--- config.mk ---
export PLATFORM = asap7
export DESIGN_NAME = uart_tx_fifo
export DESIGN_NICKNAME = d
export VERILOG_FILES = /design/src/rtl/uart_tx_fifo.sv
export SDC_FILE = /design/constraint.sdc
export NUM_CORES = 1
export LEC_CHECK = 0
export CORE_MARGIN = 1.2
export CORE_UTILIZATION = 29
export CORNER = BC
export CTS_CLUSTER_DIAMETER = 30
export DETAILED_ROUTE_END_ITERATION = 12
export DONT_BUFFER_PORTS = 1
export GPL_TIMING_DRIVEN = 0
export SETUP_SLACK_MARGIN = 15.0
export SKIP_LAST_GASP = 1
export SLEW_MARGIN = 20
export SYNTH_ARGS = -nofsm -noshare
export SYNTH_HDL_FRONTEND = slang
export SYNTH_SLANG_ARGS = --single-unit
--- constraint.sdc ---
# times in ps, capacitances in fF
create_clock -name clk -period 450 [get_ports clk]
set_input_delay 67.5 -clock clk [delete_from_list [all_inputs] [get_ports clk]]
set_output_delay 67.5 -clock clk [all_outputs]
set_load 2 [all_outputs]
--- src/rtl/uart_tx_fifo.sv ---
// UART transmitter with a host-side byte FIFO and built-in baud divider.
// Frames are start, D0..D7, optional parity, then 1 or 2 stop bits; tx idles high.
module uart_tx_fifo #(
    parameter int unsigned CLKS_PER_BIT = 434,
    parameter int unsigned DEPTH        = 16,
    parameter bit          PARITY_EN    = 1'b0,
    parameter bit          PARITY_ODD   = 1'b0,
    parameter int unsigned STOP_BITS    = 1
) (
    input  logic       clk,
    input  logic       reset,
    input  logic       wr,
    input  logic [7:0] data_in,
    output logic       full,
    output logic       empty,
    output logic       overflow,
    output logic       tx,
    output logic       busy,
    output logic       txDone
);

    localparam int unsigned ADDR_W = $clog2(DEPTH);
    localparam int unsigned CNT_W  = ADDR_W + 1;
    localparam int unsigned BAUD_W = $clog2(CLKS_PER_BIT);
    localparam logic [BAUD_W-1:0] BAUD_LAST = BAUD_W'(CLKS_PER_BIT - 1);
    localparam logic [BAUD_W-1:0] BAUD_PRE  = BAUD_W'(CLKS_PER_BIT - 2);
    localparam logic [CNT_W-1:0]  CNT_FULL  = CNT_W'(DEPTH);

    typedef enum logic [2:0] {IDLE, START, DATA, PARITY, STOP} state_t;

    logic [7:0]        mem [DEPTH];
    logic [ADDR_W-1:0] wr_ptr_q, rd_ptr_q;
    logic [CNT_W-1:0]  count_q, count_d;
    logic              full_q, empty_q, ovf_q;
    logic              push, pop;

    state_t            state_q;
    logic [BAUD_W-1:0] baud_q;
    logic [2:0]        bit_q;
    logic              stop_q;
    logic [7:0]        shift_q;
    logic              par_q;
    logic              tx_q, busy_q, done_q;
    logic              baud_last, last_stop;

    // A pop is only ever the IDLE->START hand-off; full blocks a write even if that pop frees a slot.
    always_comb begin
        push    = wr && !full_q;
        pop     = (state_q == IDLE) && !empty_q;
        count_d = count_q;
        if (push && !pop)
            count_d = count_q + 1'b1;
        else if (pop && !push)
            count_d = count_q - 1'b1;
        baud_last = (baud_q == BAUD_LAST);
        last_stop = (STOP_BITS == 1) || stop_q;
    end

    always_ff @(posedge clk) begin
        if (push)
            mem[wr_ptr_q] <= data_in;
    end

    always_ff @(posedge clk or negedge reset) begin
        if (!reset) begin
            wr_ptr_q <= '0;
            rd_ptr_q <= '0;
            count_q  <= '0;
            full_q   <= 1'b0;
            empty_q  <= 1'b1;
            ovf_q    <= 1'b0;
        end else begin
            if (push)
                wr_ptr_q <= wr_ptr_q + 1'b1;
            if (pop)
                rd_ptr_q <= rd_ptr_q + 1'b1;
            count_q <= count_d;
            full_q  <= (count_d == CNT_FULL);
            empty_q <= (count_d == '0);
            ovf_q   <= wr && full_q;
        end
    end

    always_ff @(posedge clk or negedge reset) begin
        if (!reset) begin
            state_q <= IDLE;
            baud_q  <= '0;
            bit_q   <= '0;
            stop_q  <= 1'b0;
            shift_q <= '0;
            par_q   <= 1'b0;
            tx_q    <= 1'b1;
            busy_q  <= 1'b0;
            done_q  <= 1'b0;
        end else begin
            done_q <= 1'b0;
            case (state_q)
                IDLE: begin
                    tx_q   <= 1'b1;
                    busy_q <= 1'b0;
                    if (!empty_q) begin
                        shift_q <= mem[rd_ptr_q];
                        par_q   <= (^mem[rd_ptr_q]) ^ PARITY_ODD;
                        baud_q  <= '0;
                        tx_q    <= 1'b0;
                        busy_q  <= 1'b1;
                        state_q <= START;
                    end
                end
                START: begin
                    if (baud_last) begin
                        baud_q  <= '0;
                        bit_q   <= '0;
                        tx_q    <= shift_q[0];
                        state_q <= DATA;
                    end else begin
                        baud_q <= baud_q + 1'b1;
                    end
                end
                DATA: begin
                    if (baud_last) begin
                        baud_q  <= '0;
                        shift_q <= {1'b0, shift_q[7:1]};
                        if (bit_q == 3'd7) begin
                            if (PARITY_EN) begin
                                tx_q    <= par_q;
                                state_q <= PARITY;
                            end else begin
                                tx_q    <= 1'b1;
                                stop_q  <= 1'b0;
                                state_q <= STOP;
                            end
                        end else begin
                            bit_q <= bit_q + 1'b1;
                            tx_q  <= shift_q[1];
                        end
                    end else begin
                        baud_q <= baud_q + 1'b1;
                    end
                end
                PARITY: begin
                    if (baud_last) begin
                        baud_q  <= '0;
                        tx_q    <= 1'b1;
                        stop_q  <= 1'b0;
                        state_q <= STOP;
                    end else begin
                        baud_q <= baud_q + 1'b1;
                    end
                end
                STOP: begin
                    // Raised one edge early so the registered pulse lands in the final stop cycle.
                    if (last_stop && baud_q == BAUD_PRE)
                        done_q <= 1'b1;
                    if (baud_last) begin
                        baud_q <= '0;
                        if (last_stop) begin
                            busy_q  <= 1'b0;
                            state_q <= IDLE;
                        end else begin
                            stop_q <= 1'b1;
                        end
                    end else begin
                        baud_q <= baud_q + 1'b1;
                    end
                end
                default: state_q <= IDLE;
            endcase
        end
    end

    assign full     = full_q;
    assign empty    = empty_q;
    assign overflow = ovf_q;
    assign tx       = tx_q;
    assign busy     = busy_q;
    assign txDone   = done_q;

endmodule
--- asap7_excerpts/config.mk ---
# Excerpt of asap7/config.mk
# A value set with ?= is a default, which the design's own settings replace.
export DONT_USE_CELLS          = *x1p*_ASAP7* *xp*_ASAP7*
export DONT_USE_CELLS          += SDF* ICG*
export IO_PLACER_H             ?= M4
export IO_PLACER_V             ?= M5
export MIN_ROUTING_LAYER       ?= M2
export MIN_CLK_ROUTING_LAYER   ?= M4
export MAX_ROUTING_LAYER       ?= M7
--- asap7_excerpts/tech.lef ---
# Excerpt of asap7/lef/asap7_tech_1x_201209.lef
LAYER M1
  TYPE ROUTING ;
  DIRECTION VERTICAL ;
  PITCH 0.036 ;
  WIDTH 0.018 ;
END M1
LAYER M2
  TYPE ROUTING ;
  DIRECTION HORIZONTAL ;
  WIDTH 0.018 ;
  PITCH 0.045 0.036 ;
END M2
LAYER M3
  TYPE ROUTING ;
  DIRECTION VERTICAL ;
  PITCH 0.036 ;
  WIDTH 0.018 ;
END M3
LAYER M4
  TYPE ROUTING ;
  DIRECTION HORIZONTAL ;
  PITCH 0.048 ;
  WIDTH 0.024 ;
END M4
LAYER M5
  TYPE ROUTING ;
  DIRECTION VERTICAL ;
  PITCH 0.048 ;
  WIDTH 0.024 ;
END M5
LAYER M6
  TYPE ROUTING ;
  DIRECTION HORIZONTAL ;
  PITCH 0.064 ;
  WIDTH 0.032 ;
END M6
LAYER M7
  TYPE ROUTING ;
  DIRECTION VERTICAL ;
  PITCH 0.064 ;
  WIDTH 0.032 ;
  TYPE ROUTING ;
  DIRECTION VERTICAL ;
END M7
# Excerpt of asap7/lef/asap7sc7p5t_28_R_1x_220121a.lef
SITE asap7sc7p5t
  CLASS CORE ;
  SIZE 0.054 BY 0.270 ;
END asap7sc7p5t
--- asap7_excerpts/setRC.tcl ---
# Excerpt of asap7/setRC.tcl
# Resistance in kohm and capacitance in fF, per um of wire. Final timing uses extracted values instead.
set_layer_rc -layer M2 -resistance 4.62311E-02 -capacitance 1.84542E-01
set_layer_rc -layer M3 -resistance 3.63251E-02 -capacitance 1.53955E-01
set_layer_rc -layer M4 -resistance 2.03083E-02 -capacitance 1.89434E-01
set_layer_rc -layer M5 -resistance 1.93005E-02 -capacitance 1.71593E-01
set_layer_rc -layer M6 -resistance 1.18619E-02 -capacitance 1.76146E-01
set_layer_rc -layer M7 -resistance 1.25311E-02 -capacitance 1.47030E-01
set_wire_rc -signal -resistance 3.23151E-02 -capacitance 1.73323E-01
set_wire_rc -clock -resistance 5.13971E-02 -capacitance 1.44549E-01
--- asap7_excerpts/cells.lib ---
/* Excerpt of the cell library that the flow read, with its values unchanged. It holds, for a
   selection of cell families, the type with the most total area after synthesis. Some cells of the
   worst setup path after synthesis are included. Delay tables are given for some arcs of that path,
   cut to the rows and columns near its slews and loads. Of an arc's conditions, only those that set
   its delay on the path are kept. Further tables are examples, with their first few index points
   only. All files have the units and conditions of the first. Everything else is left out. */
/* asap7/lib/NLDM/asap7sc7p5t_AO_RVT_FF_nldm_211120.lib.gz */
library (asap7sc7p5t_AO_RVT_FF_nldm_211120) {
  delay_model : table_lookup;
  capacitive_load_unit (1,ff);
  leakage_power_unit : "1pW";
  time_unit : "1ps";
  voltage_unit : "1V";
  input_threshold_pct_fall : 50;
  input_threshold_pct_rise : 50;
  nom_temperature : 0;
  nom_voltage : 0.77;
  output_threshold_pct_fall : 50;
  output_threshold_pct_rise : 50;
  slew_lower_threshold_pct_fall : 10;
  slew_lower_threshold_pct_rise : 10;
  slew_upper_threshold_pct_fall : 90;
  slew_upper_threshold_pct_rise : 90;
  operating_conditions (PVT_0P77V_0C) {
    process : 1;
    temperature : 0;
    voltage : 0.77;
  }
  cell (AO21x1_ASAP7_75t_R) {
    area : 0.08748;
    leakage_power () {
      value : 82.0151;
    }
    pin (Y) {
      direction : output;
      function : "(A1 * A2) + (B)";
    }
    pin (A1) {
      direction : input;
      capacitance : 0.620008;
      rise_capacitance : 0.620008;
      fall_capacitance : 0.611597;
    }
    pin (A2) {
      direction : input;
      capacitance : 0.634173;
      rise_capacitance : 0.634173;
      fall_capacitance : 0.634001;
    }
    pin (B) {
      direction : input;
      capacitance : 0.634463;
      rise_capacitance : 0.626818;
      fall_capacitance : 0.634463;
    }
  }
}
/* asap7/lib/NLDM/asap7sc7p5t_INVBUF_RVT_FF_nldm_220122.lib.gz */
library (asap7sc7p5t_INVBUF_RVT_FF_nldm_211120) {
  lu_table_template (delay_template_7x7_x1) {
    variable_1 : input_net_transition;
    variable_2 : total_output_net_capacitance;
  }
  cell (BUFx3_ASAP7_75t_R) {
    area : 0.08748;
    pin (Y) {
      direction : output;
      function : "A";
      timing () {
        related_pin : "A";
        timing_sense : positive_unate;
        timing_type : combinational;
        cell_fall (delay_template_7x7_x1) {
          index_1 ("5, 10, 20");
          index_2 ("5.76, 11.52");
          values ( \
            "16.5021, 21.2998", \
            "18.1104, 22.91", \
            "21.196, 26.0084" \
          );
        }
      }
    }
    pin (A) {
      direction : input;
      capacitance : 0.693513;
      rise_capacitance : 0.693366;
      fall_capacitance : 0.693513;
    }
  }
  cell (BUFx6f_ASAP7_75t_R) {
    area : 0.1458;
    pin (Y) {
      direction : output;
      function : "A";
      timing () {
        related_pin : "A";
        timing_sense : positive_unate;
        timing_type : combinational;
        cell_fall (delay_template_7x7_x1) {
          index_1 ("10, 20");
          index_2 ("5.76, 11.52, 23.04");
          values ( \
            "14.9841, 17.745, 22.5971", \
            "18.0847, 20.795, 25.6444" \
          );
        }
      }
    }
    pin (A) {
      direction : input;
      capacitance : 1.33316;
      rise_capacitance : 1.33316;
      fall_capacitance : 1.32962;
    }
  }
}
/* asap7/lib/NLDM/asap7sc7p5t_OA_RVT_FF_nldm_211120.lib.gz */
library (asap7sc7p5t_OA_RVT_FF_nldm_211120) {
  lu_table_template (delay_template_7x7_x1) {
    variable_1 : input_net_transition;
    variable_2 : total_output_net_capacitance;
  }
  cell (OA21x2_ASAP7_75t_R) {
    area : 0.10206;
    leakage_power () {
      value : 118.393;
    }
    pin (Y) {
      direction : output;
      function : "(A1 * B) + (A2 * B)";
      timing () {
        related_pin : "B";
        timing_sense : positive_unate;
        timing_type : combinational;
        when : "(A1 * !A2)";
        cell_rise (delay_template_7x7_x1) {
          index_1 ("5, 10, 20");
          index_2 ("1.44, 2.88");
          values ( \
            "16.2206, 18.7715", \
            "17.1387, 19.688", \
            "18.9316, 21.4773" \
          );
        }
      }
    }
    pin (A1) {
      direction : input;
      capacitance : 0.618357;
      rise_capacitance : 0.61012;
      fall_capacitance : 0.618357;
    }
    pin (A2) {
      direction : input;
      capacitance : 0.64849;
      rise_capacitance : 0.64849;
      fall_capacitance : 0.648421;
    }
    pin (B) {
      direction : input;
      capacitance : 0.636321;
      rise_capacitance : 0.636321;
      fall_capacitance : 0.629252;
    }
  }
}
/* asap7/lib/NLDM/asap7sc7p5t_SIMPLE_RVT_FF_nldm_211120.lib.gz */
library (asap7sc7p5t_SIMPLE_RVT_FF_nldm_250407) {
  lu_table_template (delay_template_7x7) {
    variable_1 : input_net_transition;
    variable_2 : total_output_net_capacitance;
  }
  cell (AND2x2_ASAP7_75t_R) {
    area : 0.08748;
    cell_leakage_power : 91.3895;
    leakage_power () {
      value : 91.3895;
    }
    pin (Y) {
      direction : output;
      function : "(A * B)";
    }
    pin (A) {
      direction : input;
      capacitance : 0.565527;
      rise_capacitance : 0.565527;
      fall_capacitance : 0.554236;
    }
    pin (B) {
      direction : input;
      capacitance : 0.577011;
      rise_capacitance : 0.576139;
      fall_capacitance : 0.577011;
    }
  }
  cell (NAND2x1_ASAP7_75t_R) {
    area : 0.08748;
    cell_leakage_power : 73.0228;
    leakage_power () {
      value : 73.0228;
    }
    pin (Y) {
      direction : output;
      function : "(!A) + (!B)";
      timing () {
        related_pin : "B";
        timing_sense : negative_unate;
        timing_type : combinational;
        cell_rise (delay_template_7x7) {
          index_1 ("5, 10, 20");
          index_2 ("0.72, 1.44");
          values ( \
            "6.22961, 8.31209", \
            "7.80387, 9.91639", \
            "10.0462, 12.84" \
          );
        }
      }
    }
    pin (A) {
      direction : input;
      capacitance : 1.07898;
      rise_capacitance : 1.07898;
      fall_capacitance : 1.04531;
    }
    pin (B) {
      direction : input;
      capacitance : 1.08055;
      rise_capacitance : 1.07894;
      fall_capacitance : 1.08055;
    }
  }
  cell (OR3x1_ASAP7_75t_R) {
    area : 0.08748;
    pin (Y) {
      direction : output;
      function : "(A) + (B) + (C)";
      timing () {
        related_pin : "C";
        timing_sense : positive_unate;
        timing_type : combinational;
        cell_fall (delay_template_7x7) {
          index_1 ("20, 40");
          index_2 ("0.72, 1.44, 2.88, 5.76");
          values ( \
            "22.3352, 24.8895, 29.1497, 36.5426", \
            "24.8863, 27.5249, 31.9081, 39.4055" \
          );
        }
      }
    }
    pin (A) {
      direction : input;
      capacitance : 0.653695;
      rise_capacitance : 0.653695;
      fall_capacitance : 0.652467;
    }
    pin (B) {
      direction : input;
      capacitance : 0.613187;
      rise_capacitance : 0.60146;
      fall_capacitance : 0.613187;
    }
    pin (C) {
      direction : input;
      capacitance : 0.646268;
      rise_capacitance : 0.633163;
      fall_capacitance : 0.646268;
    }
  }
}
/* asap7/lib/NLDM/asap7sc7p5t_SEQ_RVT_FF_nldm_220123.lib */
library (asap7sc7p5t_SEQ_RVT_FF_nldm_220123) {
  power_lut_template (passive_power_template_7x1) {
    variable_1 : input_transition_time;
  }
  cell (DFFHQNx1_ASAP7_75t_R) {
    area : 0.2916;
    leakage_power () {
      value : 150.698;
    }
    pin (QN) {
      direction : output;
      function : "IQN";
    }
    pin (CLK) {
      direction : input;
      capacitance : 0.52201;
      rise_capacitance : 0.517449;
      fall_capacitance : 0.52201;
      internal_power () {
        when : "(!D * !QN)";
        fall_power (passive_power_template_7x1) {
          index_1 ("5, 10, 20");
          values ( \
            "0.729938, 0.724046, 0.718802" \
          );
        }
      }
    }
    pin (D) {
      direction : input;
      capacitance : 0.62135;
      rise_capacitance : 0.62135;
      fall_capacitance : 0.619256;
    }
    ff (IQN,IQNN) {
      clocked_on : "CLK";
      next_state : "!D";
    }
  }
}
Word-level counts from Yosys, hierarchy flattened. Memories as Yosys holds them, arrays and structs flattened. Cells that the tools add are included.

Output and inout bits: 6. Word-level logic and storage cells: 89. Register bits: 42. Memories kept: 1. RAM bits: 128. ROM bits: 0. Input bits: 11. Bits in latches: 0.

Memory list: mem (words 16, bits a word 8, rd ports 1, clocked after Yosys merged registers in 0, wr ports 1, line 31) `logic [7:0] mem [DEPTH];`.

Multiplexer cells: 31. Add/subtract/negate cells: 6. Magnitude comparators: 0. Shift operators: 0. Multiply operators: 0. Bitwise operators: 0. Reductions and logical operators: 23. Divide/modulo/power cells: 0. Equality and inequality tests: 15.

Operators with widths (number): two-way mux 3 bit (8); equality test 9 bit, second input constant (2); two-way mux 9 bit (2); one-hot mux 9 bit (2 select lines) (1); two-way mux 8 bit (2); one-hot mux 8 bit (2 select lines) (1); one-hot mux 3 bit (5 select lines) (1); != test 2 bit, second input constant (7); two-way mux 1 bit (11); two-way mux 5 bit (2); adder 9 x 1 -> 9 bit, second input constant (1); adder 4 x 1 -> 4 bit, second input constant (2); AND reduction 4 bit (2); nonzero test 2 bit (4); equality test 3 x 2 -> 1 bit, second input constant (2); equality test 3 bit, second input constant (2); one-hot mux 3 bit (2 select lines) (1); AND reduction 6 bit (1); adder 5 x 1 -> 5 bit, second input constant (1); equality test 5 bit, second input constant (1); logical AND 1 bit (5); zero test 5 bit (1); subtractor 5 x 1 -> 5 bit, second input constant (1); zero test 1 bit (4); 9 further kinds (10).

Longest topological paths before layout.
Word-level depth: 7. Gate-level depth with buffers: 8. Mapped depth without buffers: 5.

Worst setup path after synthesis. Ideal clock, no wire load.

Path type: input-to-reg. From: input port wr. To: memory mem[15][6]. Data required time: 434.9 ps. Stages on the path: 7. Library setup time: 15.1 ps. Data arrival time: 200.8 ps. Path buffers: 2. Slack: 234.1 ps. Cells stage by stage: NAND2x1 > OR3x1 > OR3x1 > BUFx3 > BUFx6f > NAND2x1 > OA21x2.

Cells in the longest elaborated chain, start to end: 3.

RTL lines: start: declaration (line 12) `input logic wr,`; logical AND 1 bit (line 48) `push = wr && !full_q;`; two-way mux 1 bit (line 60) `if (push)`; two-way mux 1 bit (not written as such) (line 61) `mem[wr_ptr_q] <= data_in;`; end: declaration (line 31).

Every way passes these cells.

Worst setup path in the final report.
From: register full_q (netlist: full). To: memory mem[11][6].

Cells in the longest elaborated chain, start to end: 4.

RTL lines: start: declaration (line 34) `logic full_q, empty_q, ovf_q;`; start signal: assignment (line 78) `full_q <= (count_d == CNT_FULL);`; zero test 1 bit (line 48); logical AND 1 bit (line 48); two-way mux 1 bit (line 60); two-way mux 1 bit (not written as such) (line 61).

Every way passes these cells.

The excerpt's cells in the synthesized netlist.
Cells by type: DFFHQNx1 (number 128, area of all instances 37.325 um^2); OA21x2 (number 106, area of all instances 10.818 um^2); AO21x1 (number 117, area of all instances 10.235 um^2); NAND2x1 (number 107, area of all instances 9.360 um^2); AND2x2 (number 72, area of all instances 6.299 um^2); BUFx3 (number 21, area of all instances 1.837 um^2); OR3x1 (number 10, area of all instances 0.875 um^2); BUFx6f (number 5, area of all instances 0.729 um^2); other types (30) (number 336, area of all instances 44.644 um^2); all cells (number 902, area of all instances 122.122 um^2).

Slew, load and delay along the worst setup path after synthesis. Ideal clock, no wire load.

Path type: input-to-reg. Arrival at the input port: 67.5 ps.

Arcs: NAND2x1 (pins A to Y, edge in and out rise to fall, input slew 0.0 ps, fanout 7, load capacitance 4.51 fF, arc delay 12.3 ps); OR3x1 (pins C to Y, edge in and out fall to fall, input slew 26.6 ps, fanout 7, load capacitance 5.14 fF, arc delay 35.9 ps); OR3x1 (pins C to Y, edge in and out fall to fall, input slew 29.9 ps, fanout 1, load capacitance 0.69 fF, arc delay 23.5 ps); BUFx3 (pins A to Y, edge in and out fall to fall, input slew 8.7 ps, fanout 8, load capacitance 8.89 fF, arc delay 20.3 ps); BUFx6f (pins A to Y, edge in and out fall to fall, input slew 17.8 ps, fanout 10, load capacitance 6.82 fF, arc delay 17.9 ps); NAND2x1 (pins B to Y, edge in and out fall to rise, input slew 9.5 ps, fanout 1, load capacitance 0.64 fF, arc delay 7.4 ps); OA21x2 (pins B to Y, edge in and out rise to rise, input slew 12.0 ps, fanout 1, load capacitance 0.62 fF, arc delay 16.0 ps).

Data arrival time: 200.8 ps. Data required time: 434.9 ps. Slack: 234.1 ps.

==> impl_metrics.py <==
metrics = {
    "floorplan": {
        "die_width_um": 22.9,
        "die_height_um": 22.9,
        "core-area_um2": 414,
        "floorplan.initialDensity": 0.295,
        "die-area_um2": 525,
        "ios": 17,
        "rows": 75,
    },
    "finish": {
        "area_growth_syn_to_layout_pct": 9.97,
        "fin_nets": 974,
        "antenna_cells": 0,
        "stdcell_area_um2": 134,
        "fin_util": 0.324,
        "final_common_cell": "DFFHQNx1",
        "layout_common_cells": "DFFHQNx1 (128), AO21x1 (117), NAND2x1 (107)",
        "final_cells": 1126,
        "drive_above_1_share": 0.343,
    },
    "placed_design": {
        "place_inst": 1093,
        "dp_hpwl_um": 1930,
        "place_area_um2": 128,
        "post-place-ws_ps": 213,
        "portBuffers": 0,
        "gp_congestion": 0.568,
    },
    "timing": {
        "worst_pin_slew_ps": 152,
        "rsz0062_at_grt": "false",
        "period_minus_slack_ps": 223,
        "holdWs_ps": 3.54,
        "period_share": 0.496,
        "setup_tns_ps": 0,
        "finalHoldViolCount": 0,
        "fin_ws_ps": 227,
        "setup_violations": 0,
        "fmax_ghz": 4.48,
        "drv_slew": 0,
        "finClkSkew_ps": 4.27,
        "slew_headroom": 0.524,
    },
    "pwr": {
        "power_mw": 2.42,
        "vdd_drop_max_v": 0.00505,
        "pwr_density_cell_nw_per_um2": 18000,
        "p_leak_nw": 83.0,
    },
    "clock_network": {
        "clkTransAtPathRegs_ps": 14,
        "cts.htree.levels": 4,
        "clockRootBuffer": "BUFx4",
        "cts-buffers-inserted": 17,
        "cts.sinks": 170,
        "cts.path.max_buffers": 2,
        "cts-resized-gates": 0,
        "cts_tree": "done",
        "clock_latency_ps": 64,
    },
    "yosys": {
        "yosys_warnings": 1,
        "yosys_register_bits": 170,
        "syn-instance-count": 902,
        "yosysSeqAreaShare": 0.436,
        "synth_cell_type_count": 38,
        "synth_area_um2": 122,
        "syn_area_per_cell_um2": 0.135,
    },
    "critical_path": {
        "r2r-start": "full",
        "cp_data_required_time_ps": 505,
        "critical_path_class": "reg2reg",
        "r2r_setup_slack_ps": 227,
        "slowest_delay_ps": 49,
        "start_kind": "flop",
        "cp_max_fo": 10,
        "r2r-end": "mem[11][6]",
        "worstRegToRegCells": 7,
        "crit_path_end_kind": "flop",
        "endpoint": "mem[11][6]",
        "cp_cell_sequence": "NAND2x1 -> OR3x1 -> OR3x1 -> BUFx3 -> BUFx6f -> NAND2x1 -> OA21x2",
        "cp-startpoint": "full",
        "arrival_ps": 278,
        "slowest_stage": "DFFASRHQNx1",
    },
    "global_routing": {
        "grt_first_pass_wirelength_um": 4080,
        "grt_usage": 0.0617,
        "grt_pass1_vias": 7076,
        "grt.overflow.total": 0,
        "grt_max_degree": 43,
    },
    "flow_run": {
        "drv_cap": 0,
    },
    "route": {
        "route.detailed.drc": 0,
        "ant_nets": 0,
        "via_per_inst": 7.28,
        "dr.pass1.iters": 4,
        "routedWlPerCell_um": 2.40,
        "vias": 8192,
        "drtIter0Drc": 209,
        "routed_wl_um": 2710,
    },
    "worst_hold_path": {
        "hold_path.class": "in2reg",
    },
    "outcome": {
        "status": "finished clean",
    },
}
==> kinds of logic after synthesis <==
group | after synthesis | share of synthesized area
simple gates | 298 | 0.220
other cells | 1 | 0.000358
flops | 170 | 0.436
buf+inv | 124 | 0.0679
compound gates | 296 | 0.258
xor+xnor | 13 | 0.0171
==> layout make-up <==
cell class,instances,area (um^2)
timing repair buffer,1,0.0729
multi-input combinational,607,60.5
inverter,55,2.46
clock buffer,20,4.32
fill,1857,280
sequential,170,53.2
tap,150,4.37
buffer,69,5.83
tie,42,1.84
clock inverter,12,1.62
==> critical path, delay by kind of cell, from the launching register on <==
| kind | cells | cell delay, ps |
|---|---|---|
| buffers and inverters | 2 | 40 |
| AO/OA/AOI/OAI | 1 | 16 |
| flip-flops | 1 | 49 |
| AND/OR/NAND/NOR | 4 | 101 |
==> cell usage after synthesis (all sizes together) <==
library cell	count	area [um^2]
XNOR2	13	2.08
OA33	1	0.146
NAND2	107	9.36
AO211	7	1.63
DFFHQN	128	37.3
OA211	23	2.68
OR4	9	0.919
OA21	106	10.8
AO221	14	2.04
OAI22	5	0.729
AND5	4	0.467
AO32	2	0.233
NOR3	1	0.160
OAI21	8	0.933
AND3	16	1.40
INV	55	2.46
AOI21	5	0.583
OR2	4	0.350
DFFASRHQN	42	15.9
NAND3	2	0.321
TIEHI	1	0.0437
NOR2	61	5.39
AND2	73	6.44
OR3	10	0.875
AO21	118	10.3
AND4	7	0.729
OR5	4	0.467
AOI221	7	1.43
BUF	69	5.83
==> sequential cells by signal, summed over array words and instances, names as in the netlist, 3 cells and up <==
| signal | cells |
|---|---|
| mem | 128 |
| rd_ptr_q | 4 |
| state_q | 3 |
| shift_q | 8 |
| wr_ptr_q | 4 |
| baud_q | 9 |
| count_q | 5 |
| bit_q | 3 |
==> power breakdown <==
group | internal [mW] | leakage (nW) | switching [mW]
sequential | 0.965 | 23.4 | 0.165
combinational | 0.436 | 54.5 | 0.307
clock | 0.292 | 5.15 | 0.250
==> how the worst min path moves through the flow <==
| stage | from | cells after the start | to | slack [ps] |
|---|---|---|---|---|
| after floorplan | shift_q[7] | 1 | shift_q[7] | 37 |
| after global placement | shift_q[7] | 1 | shift_q[7] | 39 |
| after detailed placement | shift_q[7] | 1 | shift_q[7] | 39 |
| after CTS | wr | 1 | overflow | 2 |
| after global routing | wr | 1 | overflow | 0.5 |
| final | wr | 1 | overflow | 4 |
==> layer usage <==
layer | GRT usage | share of wire | wire (um) | vias to the layer above
M1 | - | - | - | 3137
M2 | 0.167 | 0.46 | 1250 | 4627
M3 | 0.111 | 0.44 | 1190 | 405
M4 | 0.0159 | 0.090 | 243 | 23
M5 | 0.00829 | 0.0081 | 22 | 0
M6 | 0 | 0 | 0 | 0
M7 | 0 | 0 | 0 | -
==> repair_timing <==
| action | 4_1_cts | 5_1_grt |
|---|---|---|
| endpoints found under the hold margin | 42 | 0 |
| setup buffers | 0 | 0 |
| hold buffers | 1 | 0 |
(Power assumes the default switching activity.)
